<file path="config.mk">
export PLATFORM = ihp-sg13g2
export DESIGN_NAME = seq_accum_engine
export DESIGN_NICKNAME = d
export VERILOG_FILES = /design/src/rtl/seq_accum_pkg.sv /design/src/rtl/seq_accum_engine_seq_prog_mem.sv /design/src/rtl/seq_accum_engine.sv
export SDC_FILE = /design/constraint.sdc
export NUM_CORES = 1
export LEC_CHECK = 0
export BUFFER_PORTS_ARGS = -buffer_cell sg13g2_buf_2
export CAP_MARGIN = 20
export CORE_MARGIN = 18
export CORE_UTILIZATION = 30
export DETAILED_ROUTE_END_ITERATION = 7
export PLACE_DENSITY = 0.43
export SYNTH_ARGS = -nofsm -noshare
export SYNTH_HDL_FRONTEND = slang
export SYNTH_SLANG_ARGS = --single-unit
</file>
<file path="constraint.sdc">
create_clock -name clk -period 1.55 [get_ports clk]
set_input_delay 0.155 -clock clk [delete_from_list [all_inputs] [get_ports clk]]
set_output_delay 0.155 -clock clk [all_outputs]
set_load 0.1 [all_outputs]
</file>
<file path="src/rtl/seq_accum_pkg.sv">
// seq_accum_engine shared types and schedule defaults.
// Bit i of each mask is the reset value of schedule entry i.
package seq_accum_pkg;

  typedef enum logic {
    IDLE = 1'b0,
    RUN  = 1'b1
  } state_t;

  localparam logic [15:0] DEFAULT_CNT_MASK  = 16'h3FFD;
  localparam logic [15:0] DEFAULT_LOAD_MASK = 16'h425F;

  // Entries beyond the 16-bit mask reset to zero.
  function automatic logic default_bit(
    input logic [15:0] mask,
    input int          idx
  );
    logic [3:0] sel;
    sel = idx[3:0];
    if (idx < 16)
      return mask[sel];
    return 1'b0;
  endfunction

endpackage

</file>
<file path="src/rtl/seq_accum_engine_seq_prog_mem.sv">
// seq_prog_mem: STEPS x {cnt, load} schedule register file.
// One write port, one asynchronous read port, resets to defaults.
module seq_prog_mem
  import seq_accum_pkg::*;
#(
  parameter  int STEPS  = 16,
  localparam int STEP_W = $clog2(STEPS)
) (
  input  logic              clk,
  input  logic              reset,
  input  logic              we,
  input  logic [STEP_W-1:0] addr,
  input  logic              wr_cnt,
  input  logic              wr_load,
  input  logic [STEP_W-1:0] rd_addr,
  output logic              rd_cnt,
  output logic              rd_load
);

  logic [STEPS-1:0] cnt_q;
  logic [STEPS-1:0] load_q;

  // Schedule storage: defaults on reset, single entry write otherwise.
  always_ff @(posedge clk) begin
    if (reset) begin
      for (int i = 0; i < STEPS; i++) begin
        cnt_q[i]  <= default_bit(DEFAULT_CNT_MASK, i);
        load_q[i] <= default_bit(DEFAULT_LOAD_MASK, i);
      end
    end else if (we && (int'(addr) < STEPS)) begin
      cnt_q[addr]  <= wr_cnt;
      load_q[addr] <= wr_load;
    end
  end

  assign rd_cnt  = cnt_q[rd_addr];
  assign rd_load = load_q[rd_addr];

endmodule

</file>
<file path="src/rtl/seq_accum_engine.sv">
// seq_accum_engine: schedule-driven increment/accumulate engine.
// Step pointer walks the schedule; entries drive B and W <= W + B.
module seq_accum_engine
  import seq_accum_pkg::*;
#(
  parameter  int DATA_W = 6,
  parameter  int STEPS  = 16,
  localparam int STEP_W = $clog2(STEPS)
) (
  input  logic              clk,
  input  logic              reset,
  input  logic              cfg_we,
  input  logic [STEP_W-1:0] cfg_addr,
  input  logic              cfg_cnt,
  input  logic              cfg_load,
  input  logic              start,
  input  logic              hold,
  input  logic              repeat_mode,
  output logic              busy,
  output logic              done,
  output logic [STEP_W-1:0] step,
  output logic [DATA_W-1:0] W,
  output logic              overflow
);

  localparam logic [STEP_W-1:0] LAST_STEP = STEP_W'(STEPS - 1);

  state_t state_q;
  state_t state_d;

  logic              clear;
  logic              exec;
  logic              last;
  logic              mem_we;
  logic              ent_cnt;
  logic              ent_load;
  logic [DATA_W-1:0] B;
  logic [DATA_W:0]   sum;

  seq_prog_mem #(
    .STEPS (STEPS)
  ) u_mem (
    .clk     (clk),
    .reset   (reset),
    .we      (mem_we),
    .addr    (cfg_addr),
    .wr_cnt  (cfg_cnt),
    .wr_load (cfg_load),
    .rd_addr (step),
    .rd_cnt  (ent_cnt),
    .rd_load (ent_load)
  );

  // FSM state register.
  always_ff @(posedge clk) begin
    if (reset)
      state_q <= IDLE;
    else
      state_q <= state_d;
  end

  // Next state and per-cycle datapath controls.
  always_comb begin
    state_d = state_q;
    clear   = 1'b0;
    exec    = 1'b0;
    last    = 1'b0;
    mem_we  = 1'b0;
    unique case (state_q)
      IDLE: begin
        mem_we = cfg_we;
        if (start) begin
          clear   = 1'b1;
          state_d = RUN;
        end
      end
      RUN: begin
        if (!hold) begin
          exec = 1'b1;
          if (step == LAST_STEP) begin
            last = 1'b1;
            if (!repeat_mode)
              state_d = IDLE;
          end
        end
      end
      default: state_d = IDLE;
    endcase
  end

  assign busy = (state_q == RUN);
  assign sum  = {1'b0, W} + {1'b0, B};

  // Step pointer, B counter, W accumulator, sticky carry, done pulse.
  always_ff @(posedge clk) begin
    if (reset) begin
      W        <= '0;
      B        <= '0;
      step     <= '0;
      overflow <= 1'b0;
      done     <= 1'b0;
    end else begin
      done <= last;
      if (clear) begin
        W        <= '0;
        B        <= '0;
        step     <= '0;
        overflow <= 1'b0;
      end else if (exec) begin
        if (ent_load) begin
          W        <= sum[DATA_W-1:0];
          overflow <= overflow | sum[DATA_W];
        end
        if (ent_cnt)
          B <= B + DATA_W'(1);
        if (last)
          step <= '0;
        else
          step <= step + STEP_W'(1);
      end
    end
  end

endmodule

</file>
<file path="ihp-sg13g2_excerpts/config.mk">
# From ihp-sg13g2/config.mk (excerpt)
# A value set with ?= is a default, which the design's own settings replace.
export DONT_USE_CELLS += \
sg13g2_lgcp_1 \
sg13g2_sighold \
sg13g2_slgcp_1 \
sg13g2_dfrbp_2
export MIN_ROUTING_LAYER    ?= Metal2
export MAX_ROUTING_LAYER    ?= Metal5
</file>
<file path="ihp-sg13g2_excerpts/tech.lef">
# From ihp-sg13g2/lef/sg13g2_tech.lef (excerpt)
LAYER Metal2
  TYPE ROUTING ;
  DIRECTION VERTICAL ;
  PITCH 0.48 ;
  WIDTH 0.20 ;
END Metal2
LAYER Metal3
  TYPE ROUTING ;
  DIRECTION HORIZONTAL ;
  PITCH 0.42 ;
  WIDTH 0.20 ;
END Metal3
LAYER Metal4
  TYPE ROUTING ;
  DIRECTION VERTICAL ;
  PITCH 0.48 ;
  WIDTH 0.20 ;
END Metal4
LAYER Metal5
  TYPE ROUTING ;
  DIRECTION HORIZONTAL ;
  PITCH 0.42 ;
  WIDTH 0.20 ;
END Metal5
# From ihp-sg13g2/lef/sg13g2_stdcell.lef (excerpt)
SITE CoreSite
  CLASS CORE ;
  SIZE 0.48 BY 3.78 ;
END CoreSite
</file>
<file path="ihp-sg13g2_excerpts/setRC.tcl">
# From ihp-sg13g2/setRC.tcl (excerpt)
# kohm/um and pF/um, for estimates until the routed wires are extracted.
set_layer_rc -layer Metal2 -resistance 2.53519E-03 -capacitance 1.69121E-04
set_layer_rc -layer Metal3 -resistance 1.54329E-03 -capacitance 1.82832E-04
set_layer_rc -layer Metal4 -resistance 6.31424E-04 -capacitance 1.66454E-04
set_layer_rc -layer Metal5 -resistance 6.84051E-04 -capacitance 8.57431E-05
set_wire_rc -signal -resistance 2.07259E-03 -capacitance 1.73072E-04
set_wire_rc -clock -resistance 2.48603E-03 -capacitance 1.44812E-04
</file>
<file path="ihp-sg13g2_excerpts/cells.lib">
/* An excerpt, not the whole library; the values are those that the flow read. It holds, for a
   selection of cell families, the type with the most total area after synthesis (run 1). It also
   covers part of the worst setup path after synthesis (run 1). Some of that path's arcs have their
   delay table, in full. Of an arc's conditions, only those that set its delay on the path are kept.
   Further tables are examples, with their first few index points only. Everything else is left out.
   */
/* ihp-sg13g2/lib/sg13g2_stdcell_typ_1p20V_25C.lib */
library (sg13g2_stdcell_typ_1p20V_25C) {
  delay_model : table_lookup;
  capacitive_load_unit (1,pf);
  leakage_power_unit : "1pW";
  time_unit : "1ns";
  voltage_unit : "1V";
  nom_temperature : 25;
  nom_voltage : 1.2;
  operating_conditions (sg13g2_stdcell_typ_1p20V_25C) {
    process : 1;
    temperature : 25;
    voltage : 1.2;
  }
  lu_table_template (TIMING_DELAY_7x7ds1) {
    variable_1 : input_net_transition;
    variable_2 : total_output_net_capacitance;
  }
  power_lut_template (passive_POWER_7x1ds1) {
    variable_1 : input_transition_time;
  }
  cell (sg13g2_dfrbpq_1) {
    area : 48.9888;
    cell_leakage_power : 510.516;
    pin (Q) {
      direction : "output";
      function : "IQ";
    }
    pin (CLK) {
      direction : "input";
      capacitance : 0.00276968;
      internal_power () {
        rise_power (passive_POWER_7x1ds1) {
          index_1 ("0.0186, 0.0966, 0.174");
          values ( \
            "0.0110468, 0.0106605, 0.0106869" \
          );
        }
      }
    }
    pin (D) {
      direction : "input";
      capacitance : 0.00141962;
    }
    pin (RESET_B) {
      direction : "input";
      capacitance : 0.00508666;
    }
    ff (IQ,IQN) {
      clear : "RESET_B'";
      clocked_on : "CLK";
      next_state : "D";
    }
  }
  cell (sg13g2_mux2_1) {
    area : 18.144;
    cell_leakage_power : 246.339;
    pin (X) {
      direction : "output";
      function : "(!S*A0)+(S*A1)";
    }
    pin (A0) {
      direction : "input";
      capacitance : 0.00278055;
    }
    pin (A1) {
      direction : "input";
      capacitance : 0.00288461;
    }
    pin (S) {
      direction : "input";
      capacitance : 0.00505031;
    }
  }
  cell (sg13g2_nand4_1) {
    area : 10.8864;
    pin (Y) {
      direction : "output";
      function : "!(A*B*C*D)";
      timing () {
        related_pin : "C";
        timing_sense : negative_unate;
        timing_type : combinational;
        cell_fall (TIMING_DELAY_7x7ds1) {
          index_1 ("0.0186, 0.0966, 0.174, 0.3294, 0.6408, 1.263, 2.5074");
          index_2 ("0.001, 0.0234, 0.039, 0.0648, 0.108, 0.18, 0.3");
          values ( \
            "0.0791897, 0.257114, 0.379621, 0.581898, 0.920276, 1.48483, 2.42468", \
            "0.10484, 0.287102, 0.410026, 0.612881, 0.951772, 1.51633, 2.45636", \
            "0.122763, 0.31317, 0.436788, 0.639716, 0.978718, 1.5433, 2.48382", \
            "0.149237, 0.359991, 0.487556, 0.692292, 1.03187, 1.59691, 2.53813", \
            "0.184844, 0.43981, 0.57861, 0.793643, 1.13878, 1.70466, 2.64554", \
            "0.231357, 0.56474, 0.728882, 0.968928, 1.3381, 1.91894, 2.86522", \
            "0.305536, 0.750595, 0.96008, 1.24848, 1.67121, 2.30329, 3.28792" \
          );
        }
      }
    }
    pin (A) {
      direction : "input";
      capacitance : 0.00287103;
    }
    pin (B) {
      direction : "input";
      capacitance : 0.00301034;
    }
    pin (C) {
      direction : "input";
      capacitance : 0.00302907;
    }
    pin (D) {
      direction : "input";
      capacitance : 0.00299934;
    }
  }
  cell (sg13g2_nor2_1) {
    area : 7.2576;
    cell_leakage_power : 82.9235;
    pin (Y) {
      direction : "output";
      function : "!(A+B)";
    }
    pin (A) {
      direction : "input";
      capacitance : 0.00304068;
    }
    pin (B) {
      direction : "input";
      capacitance : 0.00291906;
    }
  }
  cell (sg13g2_or2_1) {
    area : 9.072;
    cell_leakage_power : 114.895;
    pin (X) {
      direction : "output";
      function : "(A+B)";
    }
    pin (A) {
      direction : "input";
      capacitance : 0.00246875;
    }
    pin (B) {
      direction : "input";
      capacitance : 0.00229712;
    }
  }
  cell (sg13g2_xnor2_1) {
    area : 14.5152;
    cell_leakage_power : 194.767;
    pin (Y) {
      direction : "output";
      function : "!(A^B)";
      timing () {
        related_pin : "B";
        timing_sense : positive_unate;
        timing_type : combinational;
        when : "A";
        cell_fall (TIMING_DELAY_7x7ds1) {
          index_1 ("0.0186, 0.0966, 0.174, 0.3294, 0.6408, 1.263, 2.5074");
          index_2 ("0.001, 0.0234, 0.039, 0.0648, 0.108, 0.18, 0.3");
          values ( \
            "0.0719399, 0.16319, 0.226812, 0.332832, 0.510714, 0.807499, 1.30246", \
            "0.103958, 0.197621, 0.261463, 0.36738, 0.544958, 0.841922, 1.3369", \
            "0.124748, 0.219568, 0.283388, 0.389361, 0.566959, 0.863857, 1.35867", \
            "0.154555, 0.252014, 0.315671, 0.421833, 0.598694, 0.895938, 1.39053", \
            "0.19492, 0.296388, 0.360298, 0.466335, 0.643191, 0.939194, 1.43381", \
            "0.244924, 0.354675, 0.419307, 0.524735, 0.701758, 0.997893, 1.49123", \
            "0.304219, 0.432399, 0.497355, 0.60497, 0.782212, 1.07803, 1.5721" \
          );
        }
      }
    }
    pin (A) {
      direction : "input";
      capacitance : 0.00562179;
    }
    pin (B) {
      direction : "input";
      capacitance : 0.00508831;
    }
  }
}
</file>
# ---- Word level (Yosys, flattened, before mapping)
# Index checks and enable logic that the tools add are counted.
# Widths: inputs -> output; s select.
dict set report op_classes {
  n_eq_ne 1
  n_bitwise 2
  order_cmp 3
  add_sub_neg 3
  reduce_logical 4
  mux 21
}
# op n
set op_table {}
lappend op_table {{$bwmux 16} 2}
lappend op_table {{$mux 1} 14}
lappend op_table {{$lt 4x5->1 const B} 2}
lappend op_table {{$bmux 1 s4} 2}
lappend op_table {{$add 6x6->7} 1}
lappend op_table {{$add 6x1->6 const B} 1}
lappend op_table {{$add 4x1->4 const B} 1}
lappend op_table {{$demux 1 s4} 1}
lappend op_table {{$eq 4x4->1 const B} 1}
lappend op_table {{$ge 4x1->1 const B} 1}
lappend op_table {{$mux 4} 1}
lappend op_table {{$reduce_and 2->1} 2}
lappend op_table {{$pmux 1 s2} 1}
lappend op_table {{$reduce_or 2->1} 1}
lappend op_table {{$logic_and 1x1->1} 1}
lappend op_table {{$not 1->1} 1}
lappend op_table {{$or 1x1->1} 1}
dict set report totals {
  out_inout_bits 13
  reg_bits 51
  input_bits 12
}

# ---- Depth between registers and ports, before layout
# Gate-level depths: netlist (run 1).
dict set report depth {
  depth_word 5
  mapped_depth 9
  depth_no_buf 7
}

# ---- Modules after synthesis
# A second synthesis (run 1) with hierarchy kept.
dict set report hier_totals {
  cells_unflattened 309
  hier_area_um2 5368.7
}
# module cells_per_inst area_per_inst_um2 n_inst seq_area_each_um2
set modules_own_cells {}
lappend modules_own_cells {seq_prog_mem 158 3151.5 1 1567.6}
lappend modules_own_cells {seq_accum_engine 151 2217.1 1 930.8}

# ---- Least setup slack after synthesis (run 1)
# Ideal clock, no wire load.
dict set report synth_path {
  kind {register -> register}
  from {register step[0]}
  to {register B[5]}
  arrival_time_ns 1.504
  t_required_ns 1.429
  n_path_buf 1
  setup_ns 0.121
  stages_incl_launch_ff 9
  path_slack_ns -0.075
  synth_period_minus_slack_ns 1.625
  path_cell_list {dfrbpq_1 -> buf_16 -> mux4_1 -> mux4_1 -> and2_2 -> nand4_1 -> or2_1 -> xnor2_1 -> nor2_1}
}
dict set report synth_between {
  elab_chain_len 3
}
# element line_no
set synth_lines {}
lappend synth_lines {{from (decl)} seq_accum_engine.sv:21} ;# output logic [STEP_W-1:0] step,
lappend synth_lines {{from (signal assigned)} seq_accum_engine.sv:119} ;# step <= step + STEP_W'(1);
lappend synth_lines {{$bmux 1 s4} seq_accum_engine_seq_prog_mem.sv:36} ;# assign rd_cnt = cnt_q[rd_addr];
lappend synth_lines {{$mux 1 (not written as such)} seq_accum_engine_seq_prog_mem.sv:36}
lappend synth_lines {{$reduce_and 2->1 (no line)} -}
lappend synth_lines {{to (signal assigned)} seq_accum_engine.sv:115} ;# B <= B + DATA_W'(1);
lappend synth_lines {{to (decl)} seq_accum_engine.sv:37} ;# logic [DATA_W-1:0] B;
# No other way between the ends. The select of a mux whose other input is x is not followed.
# A chain may end at the register's enable or synchronous reset.

# ---- Worst setup path after layout (run 1)
dict set report layout_path {
  from {register step[0]}
  to {register W[3]}
}
dict set report layout_between {
  elab_chain_len 3
}
# element line_no
set layout_lines {}
lappend layout_lines {{$bmux 1 s4} seq_accum_engine_seq_prog_mem.sv:37} ;# assign rd_load = load_q[rd_addr];
lappend layout_lines {{$mux 1 (not written as such)} seq_accum_engine_seq_prog_mem.sv:37}
lappend layout_lines {{$reduce_and 2->1 (no line)} -}
lappend layout_lines {{to (signal assigned)} seq_accum_engine.sv:111} ;# W <= sum[DATA_W-1:0];
lappend layout_lines {{to (decl)} seq_accum_engine.sv:22} ;# output logic [DATA_W-1:0] W,
# No other way between the ends. The select of a mux whose other input is x is not followed.

# ---- Use of the excerpt's cells after synthesis (run 1)
# lib_cell n area_um2
set synth_cell_usage {}
lappend synth_cell_usage {dfrbpq_1 51 2498.4}
lappend synth_cell_usage {mux2_1 28 508.0}
lappend synth_cell_usage {or2_1 23 208.7}
lappend synth_cell_usage {nor2_1 27 196.0}
lappend synth_cell_usage {xnor2_1 13 188.7}
lappend synth_cell_usage {nand4_1 1 10.9}
lappend synth_cell_usage {{types not in the excerpt (22)} 129 1467.8}
lappend synth_cell_usage {total 272 5078.4}

# ---- Cell delays on the worst setup path before layout (run 1)
# Ideal clock, no wire load.
dict set report synth_path_start {
  kind {register -> register}
  launch_clock_arrival_ns 0.0000
}
# lib_cell arc edges input_transition_ns fanout load_pF cell_delay_ns
set synth_path_arcs {}
lappend synth_path_arcs {dfrbpq_1 {CLK to Q} {rise to rise} 0.0000 2 0.1173 0.4730}
lappend synth_path_arcs {buf_16 {A to X} {rise to rise} 0.4798 10 0.0803 0.1954}
lappend synth_path_arcs {mux4_1 {S0 to X} {rise to rise} 0.0523 1 0.0028 0.1435}
lappend synth_path_arcs {mux4_1 {A2 to X} {rise to rise} 0.0347 1 0.0026 0.1553}
lappend synth_path_arcs {and2_2 {B to X} {rise to rise} 0.0462 5 0.0174 0.1262}
lappend synth_path_arcs {nand4_1 {C to Y} {rise to fall} 0.0552 2 0.0073 0.1419}
lappend synth_path_arcs {or2_1 {B to X} {fall to fall} 0.1213 1 0.0051 0.1372}
lappend synth_path_arcs {xnor2_1 {B to Y} {fall to fall} 0.0362 1 0.0028 0.0867}
lappend synth_path_arcs {nor2_1 {B to Y} {fall to rise} 0.0428 1 0.0014 0.0450}
dict set report synth_capture {
  arrival_time_ns 1.5044
  t_required_ns 1.4292
  path_slack_ns -0.0752
}

==> impl_metrics.prom, run 1 <==
# TYPE chip_impl_metric gauge
chip_impl_info{name="outcome",value="finished clean"} 1
chip_impl_metric{name="clk_latency",unit="ps"} 240
chip_impl_info{name="r2r_start",value="step[0]$_SDFFE_PP0P_"} 1
chip_impl_metric{name="crit_fanout",unit=""} 8
chip_impl_metric{name="routabilityCongestion",unit=""} 0.4692
chip_impl_metric{name="drive_gt1_frac",unit=""} 0.1078
chip_impl_metric{name="drv_fanout",unit=""} 0
chip_impl_info{name="hold_path_startpoint",value="start"} 1
chip_impl_metric{name="fmax",unit="MHz"} 707.4
chip_impl_metric{name="clk_transition_reported_paths",unit="ps"} 50
chip_impl_metric{name="drt-vias-per-instance",unit=""} 5.361
chip_impl_metric{name="post_cts.resized_instances",unit=""} 0
chip_impl_metric{name="post_detailed_placement_cell_area",unit="um^2"} 5636
chip_impl_metric{name="period_needed",unit="ps"} 1414
chip_impl_metric{name="sequential_cell_area_fraction_in_the_yosys_report",unit=""} 0.4920
chip_impl_metric{name="io-pin-count",unit=""} 25
chip_impl_metric{name="grt_use_metal4",unit=""} 0
chip_impl_metric{name="maxSlewHeadroom",unit=""} 0.8688
chip_impl_metric{name="fin_skew",unit="ps"} 3.678
chip_impl_metric{name="post_synth_inst_count",unit=""} 272
chip_impl_info{name="layout_common_cells",value="sg13g2_tiehi (51), sg13g2_dfrbpq_1 (49), sg13g2_mux2_1 (28)"} 1
chip_impl_metric{name="vias",unit=""} 1989
chip_impl_info{name="startpoint_type",value="flip-flop"} 1
chip_impl_metric{name="ys_ff_latch",unit=""} 51
chip_impl_metric{name="grtUsageTotal",unit=""} 0.04693
chip_impl_info{name="synthFlopType",value="sg13g2_dfrbpq_1"} 1
chip_impl_metric{name="groute.layer.metal3.usage",unit=""} 0.07939
chip_impl_metric{name="synth-warning-count",unit=""} 1
chip_impl_metric{name="maxcap_viol_count",unit=""} 0
chip_impl_metric{name="wl_metal3",unit="um"} 4361
chip_impl_metric{name="fp.coreArea",unit="um^2"} 16660
chip_impl_metric{name="totalPowerFinal",unit="mW"} 2.386
chip_impl_metric{name="grt_max_degree",unit=""} 9
chip_impl_metric{name="leakage",unit="nW"} 689.4
chip_impl_metric{name="layout_worst_path_cycle_share",unit=""} 0.9120
chip_impl_metric{name="die_width",unit="um"} 166.1
chip_impl_metric{name="gr-total-overflow",unit=""} 0
chip_impl_metric{name="core.rowCount",unit=""} 34
chip_impl_metric{name="worstPathArrival",unit="ps"} 1540
chip_impl_metric{name="worst_r2r_path_depth",unit=""} 7
chip_impl_metric{name="n_antenna_cell",unit=""} 0
chip_impl_metric{name="irDropWorstVdd",unit="mV"} 5.629
chip_impl_metric{name="initial_antenna_violation_count",unit=""} 0
chip_impl_info{name="clock-root-buffer",value="sg13g2_buf_4"} 1
chip_impl_metric{name="maxSlewViolCount",unit=""} 0
chip_impl_metric{name="drt-pass1-iter-count",unit=""} 4
chip_impl_metric{name="timing.final.setup_violations",unit=""} 0
chip_impl_metric{name="route.antenna.remaining_nets",unit=""} 0
chip_impl_metric{name="htree_levels",unit=""} 3
chip_impl_info{name="critical_path.startpoint",value="step[0]$_SDFFE_PP0P_"} 1
chip_impl_metric{name="power_density",unit="nW/um^2"} 410.0
chip_impl_metric{name="wl_metal2",unit="um"} 4566
chip_impl_metric{name="fin_area",unit="um^2"} 5819
chip_impl_info{name="final_common_cell",value="sg13g2_tiehi"} 1
chip_impl_metric{name="flow.area_growth_from_synthesis",unit="%"} 14.58
chip_impl_metric{name="dp_hpwl",unit="um"} 7154
chip_impl_metric{name="synth_area_per_cell",unit="um^2"} 18.67
chip_impl_metric{name="initial_core_util",unit=""} 0.3049
chip_impl_info{name="setup.worst_path.class",value="flip-flop to flip-flop"} 1
chip_impl_metric{name="cts_bufs_inserted",unit=""} 9
chip_impl_metric{name="metal4_wirelength",unit="um"} 15
chip_impl_metric{name="timing.critical_path.required",unit="ps"} 1670
chip_impl_metric{name="netlist_area",unit="um^2"} 5079
chip_impl_metric{name="fin_tns_setup",unit="ps"} 0
chip_impl_metric{name="dieArea",unit="um^2"} 27590
chip_impl_metric{name="worstMarginPinSlew",unit="ps"} 329.1
chip_impl_info{name="critical_path.endpoint_type",value="flip-flop"} 1
chip_impl_info{name="grt_most_used_layer",value="Metal2"} 1
chip_impl_metric{name="grt_util_metal2",unit=""} 0.1121
chip_impl_metric{name="drt-wirelength-per-cell",unit="um"} 24.11
chip_impl_metric{name="grt_pass1_wl",unit="um"} 14320
chip_impl_info{name="grt_setup_unrepaired",value="no"} 1
chip_impl_metric{name="nWellTaps",unit=""} 0
chip_impl_metric{name="yosysUniqueCellTypes",unit=""} 28
chip_impl_metric{name="final-hold-violation-count",unit=""} 0
chip_impl_metric{name="grt_pass1_vias",unit=""} 2159
chip_impl_metric{name="die_y",unit="um"} 166.1
chip_impl_metric{name="port_buffers",unit=""} 24
chip_impl_metric{name="drt_drc_violations_left",unit=""} 0
chip_impl_metric{name="routed_wl",unit="um"} 8943
chip_impl_metric{name="final_net_count",unit=""} 380
chip_impl_metric{name="clk_path_buf_depth",unit=""} 2
chip_impl_info{name="worstHoldPathType",value="input port to flip-flop"} 1
chip_impl_info{name="tritoncts_clock_tree",value="built"} 1
chip_impl_metric{name="starting_drt_drc_count",unit=""} 59
chip_impl_metric{name="whs_path_cells",unit=""} 3
chip_impl_metric{name="clock_sinks",unit=""} 51
[layer usage]
layer | part of all wire | vias up
Metal1 | - | 1106
Metal2 | 0.51 | 877
Metal3 | 0.49 | 6
Metal4 | 0.0017 | 0
Metal5 | 0 | -
[power breakdown]
group	internal, mW	switching [mW]	total (mW)
combinational	0.0538	0.0800	0.134
sequential	1.71	0.00980	1.72
clock	0.224	0.306	0.531
[cell usage after synthesis (2+ instances only)]
cell	count	area share
sg13g2_buf_1	6	0.0086
sg13g2_a21oi_1	11	0.020
sg13g2_a22oi_1	2	0.0043
sg13g2_or2_1	23	0.041
sg13g2_nand2_1	22	0.031
sg13g2_and2_1	9	0.016
sg13g2_xor2_1	5	0.014
sg13g2_mux4_1	8	0.060
sg13g2_a21o_1	4	0.010
sg13g2_inv_1	10	0.011
sg13g2_o21ai_1	4	0.0071
sg13g2_a221oi_1	4	0.011
sg13g2_buf_2	3	0.0054
sg13g2_buf_8	3	0.014
sg13g2_nor2b_1	13	0.023
sg13g2_dfrbpq_1	51	0.49
sg13g2_nand3_1	7	0.013
sg13g2_nand2b_1	8	0.014
sg13g2_xnor2_1	13	0.037
sg13g2_nor2_1	27	0.039
sg13g2_nor3_1	5	0.0089
sg13g2_mux2_1	28	0.10
[sequential cells by signal, indices dropped and copies added, names as in the netlist]
register	count
busy	1
overflow	1
u_mem.load_q	16
step	4
W	6
B	6
u_mem.cnt_q	16
done	1
[area by class of cell]
class / count / area [um^2]
Timing Repair Buffer: 48 / 402.8
Inverter: 10 / 54.43
Fill cell: 1113 / 10840
Clock inverter: 5 / 27.22
Sequential cell: 51 / 2502
Clock buffer: 9 / 130.6
Multi-Input combinational cell: 197 / 2332
Tie cell: 51 / 370.1
[kinds of logic after synthesis]
logic type / synth area share
multiplexers: 0.1601
AO/OA/AOI/OAI: 0.05250
flip-flops: 0.4920
buffers and inverters: 0.04752
AND/OR/NAND/NOR: 0.1951
other: 0.001429
XOR/XNOR: 0.05145
[critical path: stages (launching register included)]
cell,delay [ps]
sg13g2_dfrbpq_2,310
sg13g2_mux4_1,280
sg13g2_mux2_1,120
sg13g2_a22oi_1,200
sg13g2_buf_1,170
sg13g2_a221oi_1,60
sg13g2_xnor2_1,110
sg13g2_nor2_1,50
[path summary, 6_finish.rpt]
kind / endpoint / slack, ps
setup reg to reg: W[3]$_SDFFE_PP0P_ / 140
hold / removal: busy$_SDFF_PP0_ / 110
hold reg to reg: u_mem.load_q[10]$_SDFFE_PP0P_ / 320
setup / recovery: W[3]$_SDFFE_PP0P_ / 140
[through the flow]
| stage | setup slack [ps] | utilization | cells | hold slack [ps] |
|---|---|---|---|---|
| floorplan | 7.344 | - | 322 | 265.0 |
| global placement | 100.5 | 0.3383 | 354 | 303.8 |
| detailed placement | 79.96 | 0.3383 | 354 | 307.6 |
| CTS | 62.94 | 0.3478 | 368 | 97.24 |
| global route | 14.05 | 0.3493 | 371 | 95.91 |
| finish | 136.4 | 0.3493 | 371 | 105.2 |
[timing repair]
| item | CTS | global route |
|---|---|---|
| hold buffers | 0 | 0 |
| setup endpoints to repair | 0 | 2 |
| setup buffers | 0 | 3 |
Note: power is estimated with default switching activity, not from simulation.
==> run 2, diff against run 1 <==
- ABC_AREA: unset -> 1
==> impl_metrics.prom, run 2 <==
# TYPE chip_impl_metric gauge
chip_impl_info{name="outcome",value="finished clean"} 1
chip_impl_metric{name="slowest_delay",unit="ps"} 270
chip_impl_metric{name="maxSlewHeadroom",unit=""} 0.9041
chip_impl_metric{name="final_net_count",unit=""} 438
chip_impl_metric{name="final-hold-violation-count",unit=""} 0
chip_impl_metric{name="gr-total-overflow",unit=""} 0
chip_impl_metric{name="drive_gt1_frac",unit=""} 0.1049
chip_impl_metric{name="p_switching",unit="uW"} 439.6
chip_impl_metric{name="htree_levels",unit=""} 3
chip_impl_metric{name="nWellTaps",unit=""} 0
chip_impl_metric{name="maxSlewViolCount",unit=""} 0
chip_impl_info{name="yosys.cell_count.top_type",value="sg13g2_nand2_1"} 1
chip_impl_info{name="final_common_cell",value="sg13g2_nand2_1"} 1
chip_impl_metric{name="nFillCells",unit=""} 1087
chip_impl_metric{name="grt_max_degree",unit=""} 9
chip_impl_metric{name="starting_drt_drc_count",unit=""} 76
chip_impl_metric{name="drt-wirelength-per-cell",unit="um"} 22.57
chip_impl_metric{name="fin_tns_setup",unit="ps"} 0
chip_impl_info{name="crit_path_top_delay_cell",value="sg13g2_dfrbpq_1"} 1
chip_impl_info{name="path_common_cell",value="sg13g2_nand2_1"} 1
chip_impl_metric{name="regToRegSetupSlack",unit="ps"} 210
chip_impl_metric{name="post_synth_inst_count",unit=""} 333
chip_impl_metric{name="post_cts_setup_repair_buffer_count",unit=""} 0
chip_impl_info{name="grt_setup_unrepaired",value="no"} 1
chip_impl_metric{name="core.rowCount",unit=""} 33
chip_impl_metric{name="post_cts.resized_instances",unit=""} 0
chip_impl_metric{name="grt_pass1_wl",unit="um"} 15560
chip_impl_metric{name="clk_transition_reported_paths",unit="ps"} 50
chip_impl_metric{name="clock_sinks",unit=""} 51
chip_impl_metric{name="die_y",unit="um"} 163.9
chip_impl_metric{name="irDropWorstVdd",unit="mV"} 5.606
chip_impl_metric{name="netlist_area",unit="um^2"} 4910
chip_impl_metric{name="grt_pass1_vias",unit=""} 2477
chip_impl_info{name="largestRegisters",value="u_mem.cnt_q (16), u_mem.load_q (16)"} 1
chip_impl_metric{name="sequential_cell_area_fraction_in_the_yosys_report",unit=""} 0.5089
chip_impl_info{name="layout_common_cells",value="sg13g2_nand2_1 (52), sg13g2_dfrbpq_1 (51), sg13g2_tiehi (51)"} 1
chip_impl_metric{name="final.hold.worst_slack",unit="ps"} 120.1
chip_impl_metric{name="maxcap_viol_count",unit=""} 0
chip_impl_metric{name="power.clock.fraction",unit=""} 0.218
chip_impl_metric{name="synth_area_per_cell",unit="um^2"} 14.74
chip_impl_metric{name="fp.coreArea",unit="um^2"} 15930
chip_impl_metric{name="yosysUniqueCellTypes",unit=""} 24
chip_impl_metric{name="drv_fanout",unit=""} 0
chip_impl_metric{name="ys_ff_latch",unit=""} 51
chip_impl_metric{name="intPower",unit="mW"} 1.996
chip_impl_metric{name="synth-warning-count",unit=""} 1
chip_impl_info{name="clock-root-buffer",value="sg13g2_buf_4"} 1
chip_impl_metric{name="worstPathArrival",unit="ps"} 1460
chip_impl_metric{name="place_ws",unit="ps"} 192.0
chip_impl_metric{name="port_buffers",unit=""} 24
chip_impl_info{name="synthFlopType",value="sg13g2_dfrbpq_1"} 1
chip_impl_metric{name="synth_top_cell_area_share",unit=""} 0.5089
chip_impl_metric{name="fin_skew",unit="ps"} 7.984
chip_impl_metric{name="die_width",unit="um"} 163.9
chip_impl_metric{name="sequentialPowerShare",unit=""} 0.715
chip_impl_metric{name="cts_hold_repair.buffers",unit=""} 0
chip_impl_info{name="synth_area_leaders",value="sg13g2_dfrbpq_1 (51%), sg13g2_a21oi_1 (8.5%), sg13g2_o21ai_1 (8.3%), sg13g2_nand2_1 (7.7%), sg13g2_inv_1 (4.5%)"} 1
chip_impl_metric{name="layout_worst_path_cycle_share",unit=""} 0.8646
chip_impl_metric{name="fmax",unit="MHz"} 746.2
chip_impl_info{name="startpoint_type",value="flip-flop"} 1
chip_impl_info{name="setup.worst_path.class",value="flip-flop to flip-flop"} 1
chip_impl_metric{name="final_critical_path_setup_slack",unit="ps"} 209.8
chip_impl_metric{name="route.antenna.remaining_nets",unit=""} 0
chip_impl_metric{name="vias",unit=""} 2310
chip_impl_metric{name="cts_bufs_inserted",unit=""} 9
chip_impl_metric{name="dieArea",unit="um^2"} 26870
chip_impl_info{name="worstHoldPathType",value="input port to flip-flop"} 1
chip_impl_metric{name="timing.critical_path.required",unit="ps"} 1670
chip_impl_info{name="tritoncts_clock_tree",value="built"} 1
chip_impl_metric{name="flow.area_growth_from_synthesis",unit="%"} 15.56
chip_impl_metric{name="clk_latency",unit="ps"} 240
chip_impl_metric{name="drt-vias-per-instance",unit=""} 5.385
chip_impl_metric{name="routabilityCongestion",unit=""} 0.4429
chip_impl_metric{name="period_needed",unit="ps"} 1340
chip_impl_metric{name="leakage",unit="nW"} 650.0
chip_impl_info{name="dominant_cell_type_by_area_after_synthesis",value="sg13g2_dfrbpq_1"} 1
chip_impl_metric{name="n_antenna_cell",unit=""} 0
chip_impl_metric{name="initial_core_util",unit=""} 0.3083
chip_impl_metric{name="initial_antenna_violation_count",unit=""} 0
chip_impl_metric{name="drt-pass1-iter-count",unit=""} 4
chip_impl_info{name="critical_path.endpoint_type",value="flip-flop"} 1
chip_impl_metric{name="share_comb_of_total_power",unit=""} 0.067
chip_impl_metric{name="timing.final.setup_violations",unit=""} 0
chip_impl_metric{name="worstMarginPinSlew",unit="ps"} 240.3
chip_impl_metric{name="dp_hpwl",unit="um"} 7762
chip_impl_metric{name="drt_drc_violations_left",unit=""} 0
chip_impl_metric{name="totalPowerFinal",unit="mW"} 2.437
chip_impl_metric{name="routed_wl",unit="um"} 9683
chip_impl_metric{name="grtUsageTotal",unit=""} 0.05289
chip_impl_metric{name="power_density",unit="nW/um^2"} 429.5
chip_impl_metric{name="crit_fanout",unit=""} 8
chip_impl_metric{name="io-pin-count",unit=""} 25
chip_impl_metric{name="power_switching_share",unit=""} 0.1804
chip_impl_metric{name="clk_path_buf_depth",unit=""} 2
chip_impl_info{name="yosys-top-cells-count",value="sg13g2_nand2_1 (52), sg13g2_dfrbpq_1 (51), sg13g2_a21oi_1 (46)"} 1
chip_impl_info{name="worstPathCellList",value="buf_2 -> buf_1 -> nand2_1 -> o21ai_1 -> nand2_1 -> nand3_1 -> nand3_1 -> nand2_1 -> nand2_2 -> nor2_2 -> o21ai_1 -> nor2b_1"} 1
-- run 2: area by class of cell --
| type | count | area, um^2 | area share |
|---|---|---|---|
| Sequential cell | 51 | 2498 | 0.4404 |
| Inverter | 45 | 259.5 | 0.04573 |
| Multi-Input combinational cell | 227 | 2045 | 0.3604 |
| Clock buffer | 9 | 130.6 | 0.02303 |
| Clock inverter | 5 | 27.22 | 0.004797 |
| Tie cell | 51 | 370.1 | 0.06524 |
| Timing Repair Buffer | 41 | 342.9 | 0.06044 |
-- run 2: logic make-up (layout without fill, tap and decap cells) --
kind of cell,count (synthesis),count (layout),synth area share
buffers and inverters,54,100,0.07317
AO/OA/AOI/OAI,102,102,0.1962
flip-flops,51,51,0.5089
AND/OR/NAND/NOR,116,116,0.1936
other,1,51,0.001478
XOR/XNOR,9,9,0.02661
-- run 2: metal layers --
metal   vias to the layer above  track usage  wire length [um]
Metal1                     1277            -                 -
Metal2                     1022       0.1172              4606
Metal3                       11      0.09613              4978
Metal4                        0            0                97
Metal5                        -            0                 0
-- run 2: stage by stage --
stage	cells	instance area [um^2]	utilization
2_1_floorplan	383	5273	-
3_3_place_gp	415	5516	0.3463
3_5_place_dp	415	5516	0.3463
4_1_cts	429	5674	0.3562
5_1_grt	429	5674	0.3562
6_report	429	5674	0.3562
-- run 2: power by group through the flow --
stage                     clock network, mW  logic, mW  registers [mW]
after floorplan                           0     0.0921            1.79
after global placement                    0      0.162            1.77
after detailed placement                  0      0.162            1.77
after CTS                             0.563      0.163            1.74
after global routing                  0.608      0.185            1.74
final                                 0.532      0.163            1.74
-- run 2: path summary, 6_finish.rpt --
path,cells past startpoint,startpoint,to
min reg2reg,2,overflow$_SDFFE_PP0P_,overflow$_SDFFE_PP0P_
max,12,step[0]$_SDFFE_PP0P_,B[3]$_SDFFE_PP0P_
min,3,start,busy$_SDFF_PP0_
max reg2reg,12,step[0]$_SDFFE_PP0P_,B[3]$_SDFFE_PP0P_
-- run 2: critical path: cells and delay by family, from the launching register on --
family,cells,cell delay (ps)
buf+inv,2,260
simple gates,8,560
flops,1,270
compound gates,2,120
==> run 3, diff against run 2 <==
- PLACE_DENSITY: 0.43 -> 0.45
- clock period: 1.55 -> 1.1 ns (I/O delays scaled with it)
==> impl_metrics.prom, run 3 (same netlist as run 2, synthesis figures left out) <==
# TYPE chip_impl_metric gauge
chip_impl_info{name="r2r_start",value="step[0]$_SDFFE_PP0P_"} 1
chip_impl_metric{name="drt_drc_violations_left",unit=""} 0
chip_impl_info{name="worstHoldPathType",value="input port to flip-flop"} 1
chip_impl_metric{name="final_critical_path_setup_slack",unit="ps"} -97.29
chip_impl_info{name="final_common_cell",value="sg13g2_tiehi"} 1
chip_impl_metric{name="period_needed",unit="ps"} 1197
chip_impl_metric{name="clk_path_buf_depth",unit=""} 2
chip_impl_metric{name="worstPathArrival",unit="ps"} 1310
chip_impl_metric{name="io-pin-count",unit=""} 25
chip_impl_metric{name="maxSlewHeadroom",unit=""} 0.9134
chip_impl_metric{name="clk_latency",unit="ps"} 240
chip_impl_metric{name="timing.final.setup_violations",unit=""} 13
chip_impl_metric{name="metal4_wirelength",unit="um"} 63
chip_impl_metric{name="intPower",unit="mW"} 2.846
chip_impl_metric{name="timing.critical_path.required",unit="ps"} 1210
chip_impl_metric{name="worst_r2r_path_depth",unit=""} 11
chip_impl_metric{name="die_y",unit="um"} 163.9
chip_impl_metric{name="grt_max_degree",unit=""} 9
chip_impl_metric{name="place_ws",unit="ps"} -89.55
chip_impl_metric{name="drt-vias-per-instance",unit=""} 5.253
chip_impl_metric{name="crit_fanout",unit=""} 8
chip_impl_metric{name="layout_worst_path_cycle_share",unit=""} 1.088
chip_impl_info{name="layout_common_cells",value="sg13g2_tiehi (51), sg13g2_nand2_1 (50), sg13g2_a21oi_1 (46)"} 1
chip_impl_metric{name="totalPowerFinal",unit="mW"} 3.469
chip_impl_info{name="failed_checks",value="setup timing"} 1
chip_impl_metric{name="leakage",unit="nW"} 635.3
chip_impl_metric{name="drt-wirelength-per-cell",unit="um"} 21.25
chip_impl_metric{name="maxcap_viol_count",unit=""} 0
chip_impl_metric{name="dp_hpwl",unit="um"} 7655
chip_impl_metric{name="fin_skew",unit="ps"} 7.639
chip_impl_metric{name="post_detailed_placement_cell_area",unit="um^2"} 5753
chip_impl_metric{name="fp.coreArea",unit="um^2"} 15930
chip_impl_metric{name="final_util",unit=""} 0.3766
chip_impl_metric{name="n_antenna_cell",unit=""} 0
chip_impl_metric{name="clk_transition_reported_paths",unit="ps"} 50
chip_impl_metric{name="cts_hold_repair.buffers",unit=""} 0
chip_impl_info{name="hold_path_startpoint",value="start"} 1
chip_impl_metric{name="clock_sinks",unit=""} 51
chip_impl_info{name="clock-root-buffer",value="sg13g2_buf_4"} 1
chip_impl_metric{name="share_comb_of_total_power",unit=""} 0.074
chip_impl_metric{name="fin_tns_setup",unit="ps"} -860.7
chip_impl_info{name="endpoint_of_the_worst_hold_timing_path",value="busy$_SDFF_PP0_"} 1
chip_impl_metric{name="fin_area",unit="um^2"} 5998
chip_impl_metric{name="power_switching_share",unit=""} 0.1795
chip_impl_metric{name="port_buffers",unit=""} 24
chip_impl_info{name="setup.worst_path.class",value="flip-flop to flip-flop"} 1
chip_impl_info{name="outcome",value="finished, violations left"} 1
chip_impl_info{name="critical_path.endpoint_type",value="flip-flop"} 1
chip_impl_info{name="startpoint_type",value="flip-flop"} 1
chip_impl_info{name="reg2reg_to",value="W[1]$_SDFFE_PP0P_"} 1
chip_impl_metric{name="wl_metal2",unit="um"} 5064
chip_impl_metric{name="initial_antenna_violation_count",unit=""} 0
chip_impl_metric{name="routabilityCongestion",unit=""} 0.4803
chip_impl_metric{name="starting_drt_drc_count",unit=""} 117
chip_impl_metric{name="drive_gt1_frac",unit=""} 0.1528
chip_impl_metric{name="fmax",unit="MHz"} 835.2
chip_impl_metric{name="grt_pass1_vias",unit=""} 2529
chip_impl_metric{name="worstMarginPinSlew",unit="ps"} 217.2
chip_impl_metric{name="htree_levels",unit=""} 3
chip_impl_metric{name="power_density",unit="nW/um^2"} 578.3
chip_impl_info{name="grt_setup_unrepaired",value="yes"} 1
chip_impl_metric{name="drt-pass1-iter-count",unit=""} 4
chip_impl_metric{name="irDropWorstVdd",unit="mV"} 7.676
chip_impl_metric{name="core.rowCount",unit=""} 33
chip_impl_metric{name="die_width",unit="um"} 163.9
chip_impl_metric{name="whs_path_cells",unit=""} 3
chip_impl_metric{name="route.antenna.remaining_nets",unit=""} 0
chip_impl_metric{name="gr-total-overflow",unit=""} 0
chip_impl_info{name="largestRegisters",value="u_mem.cnt_q (16), u_mem.load_q (16)"} 1
chip_impl_metric{name="dieArea",unit="um^2"} 26870
chip_impl_metric{name="flow.area_growth_from_synthesis",unit="%"} 22.17
chip_impl_metric{name="wl_metal3",unit="um"} 4606
chip_impl_metric{name="grtUsageTotal",unit=""} 0.05274
chip_impl_metric{name="regToRegSetupSlack",unit="ps"} -100
chip_impl_metric{name="drv_fanout",unit=""} 0
chip_impl_metric{name="maxSlewViolCount",unit=""} 0
chip_impl_metric{name="sequentialPowerShare",unit=""} 0.708
chip_impl_metric{name="nWellTaps",unit=""} 0
chip_impl_metric{name="initial_core_util",unit=""} 0.3083
chip_impl_metric{name="final_net_count",unit=""} 466
chip_impl_metric{name="grt_pass1_wl",unit="um"} 15620
chip_impl_metric{name="cts_bufs_inserted",unit=""} 9
chip_impl_metric{name="vias",unit=""} 2406
chip_impl_metric{name="routed_wl",unit="um"} 9733
chip_impl_metric{name="power.clock.fraction",unit=""} 0.218
chip_impl_metric{name="p_switching",unit="uW"} 622.6
chip_impl_info{name="tritoncts_clock_tree",value="built"} 1
chip_impl_metric{name="final-hold-violation-count",unit=""} 0
run 3: cell type report:
class / instances / area, um^2
Inverter: 45 / 264.9
Clock inverter: 5 / 27.22
Tie cell: 51 / 370.1
Clock buffer: 10 / 137.9
Timing Repair Buffer: 69 / 611.5
Multi-Input combinational cell: 227 / 2074
Fill cell: 1064 / 9928
Sequential cell: 51 / 2513
run 3: through the flow:
stage               hold WS [ps]  instances
floorplan                  217.7        383
global placement           289.4        439
detailed placement         286.0        439
CTS                        51.57        455
global route               49.32        458
finish                     71.13        458
run 3: power by group through the flow:
stage	Sequential (mW)	Combinational (mW)	Clock, mW
2_1_floorplan	2.52	0.129	0
3_3_place_gp	2.49	0.245	0
3_5_place_dp	2.49	0.245	0
4_1_cts	2.45	0.247	0.802
5_1_grt	2.45	0.289	0.874
6_report	2.46	0.258	0.756
run 3: metal layers:
layer   GRT usage  part of all wire  vias to the layer above
Metal1          -                 -                     1331
Metal2     0.1225              0.52                     1055
Metal3    0.09153              0.47                       20
Metal4          0            0.0065                        0
Metal5          0                 0                        -
run 3: worst max-delay path, cell delays in order (launching register included):
cell	delay, ps
sg13g2_dfrbpq_2	220
sg13g2_buf_4	90
sg13g2_nor2_2	130
sg13g2_a22oi_1	120
sg13g2_nand3_1	50
sg13g2_nand3_1	70
sg13g2_nand2_1	50
sg13g2_nand2_2	70
sg13g2_inv_4	60
sg13g2_buf_2	80
sg13g2_o21ai_1	50
sg13g2_a21oi_1	60
run 3: how the worst max path moves through the flow:
stage,startpoint,end,depth (start not counted)
finish,step[0]$_SDFFE_PP0P_,W[1]$_SDFFE_PP0P_,11
global route,step[0]$_SDFFE_PP0P_,B[5]$_SDFFE_PP0P_,10
CTS,step[0]$_SDFFE_PP0P_,W[1]$_SDFFE_PP0P_,11
detailed placement,step[0]$_SDFFE_PP0P_,W[1]$_SDFFE_PP0P_,11
global placement,step[1]$_SDFFE_PP0P_,W[1]$_SDFFE_PP0P_,12
floorplan,step[0]$_SDFFE_PP0P_,B[3]$_SDFFE_PP0P_,11
run 3: timing repair:
item	in CTS	in global routing
setup endpoints to repair	13	29
setup buffers	1	3
pin swaps	3	0
gates cloned	0	0
gates resized for setup	2	10
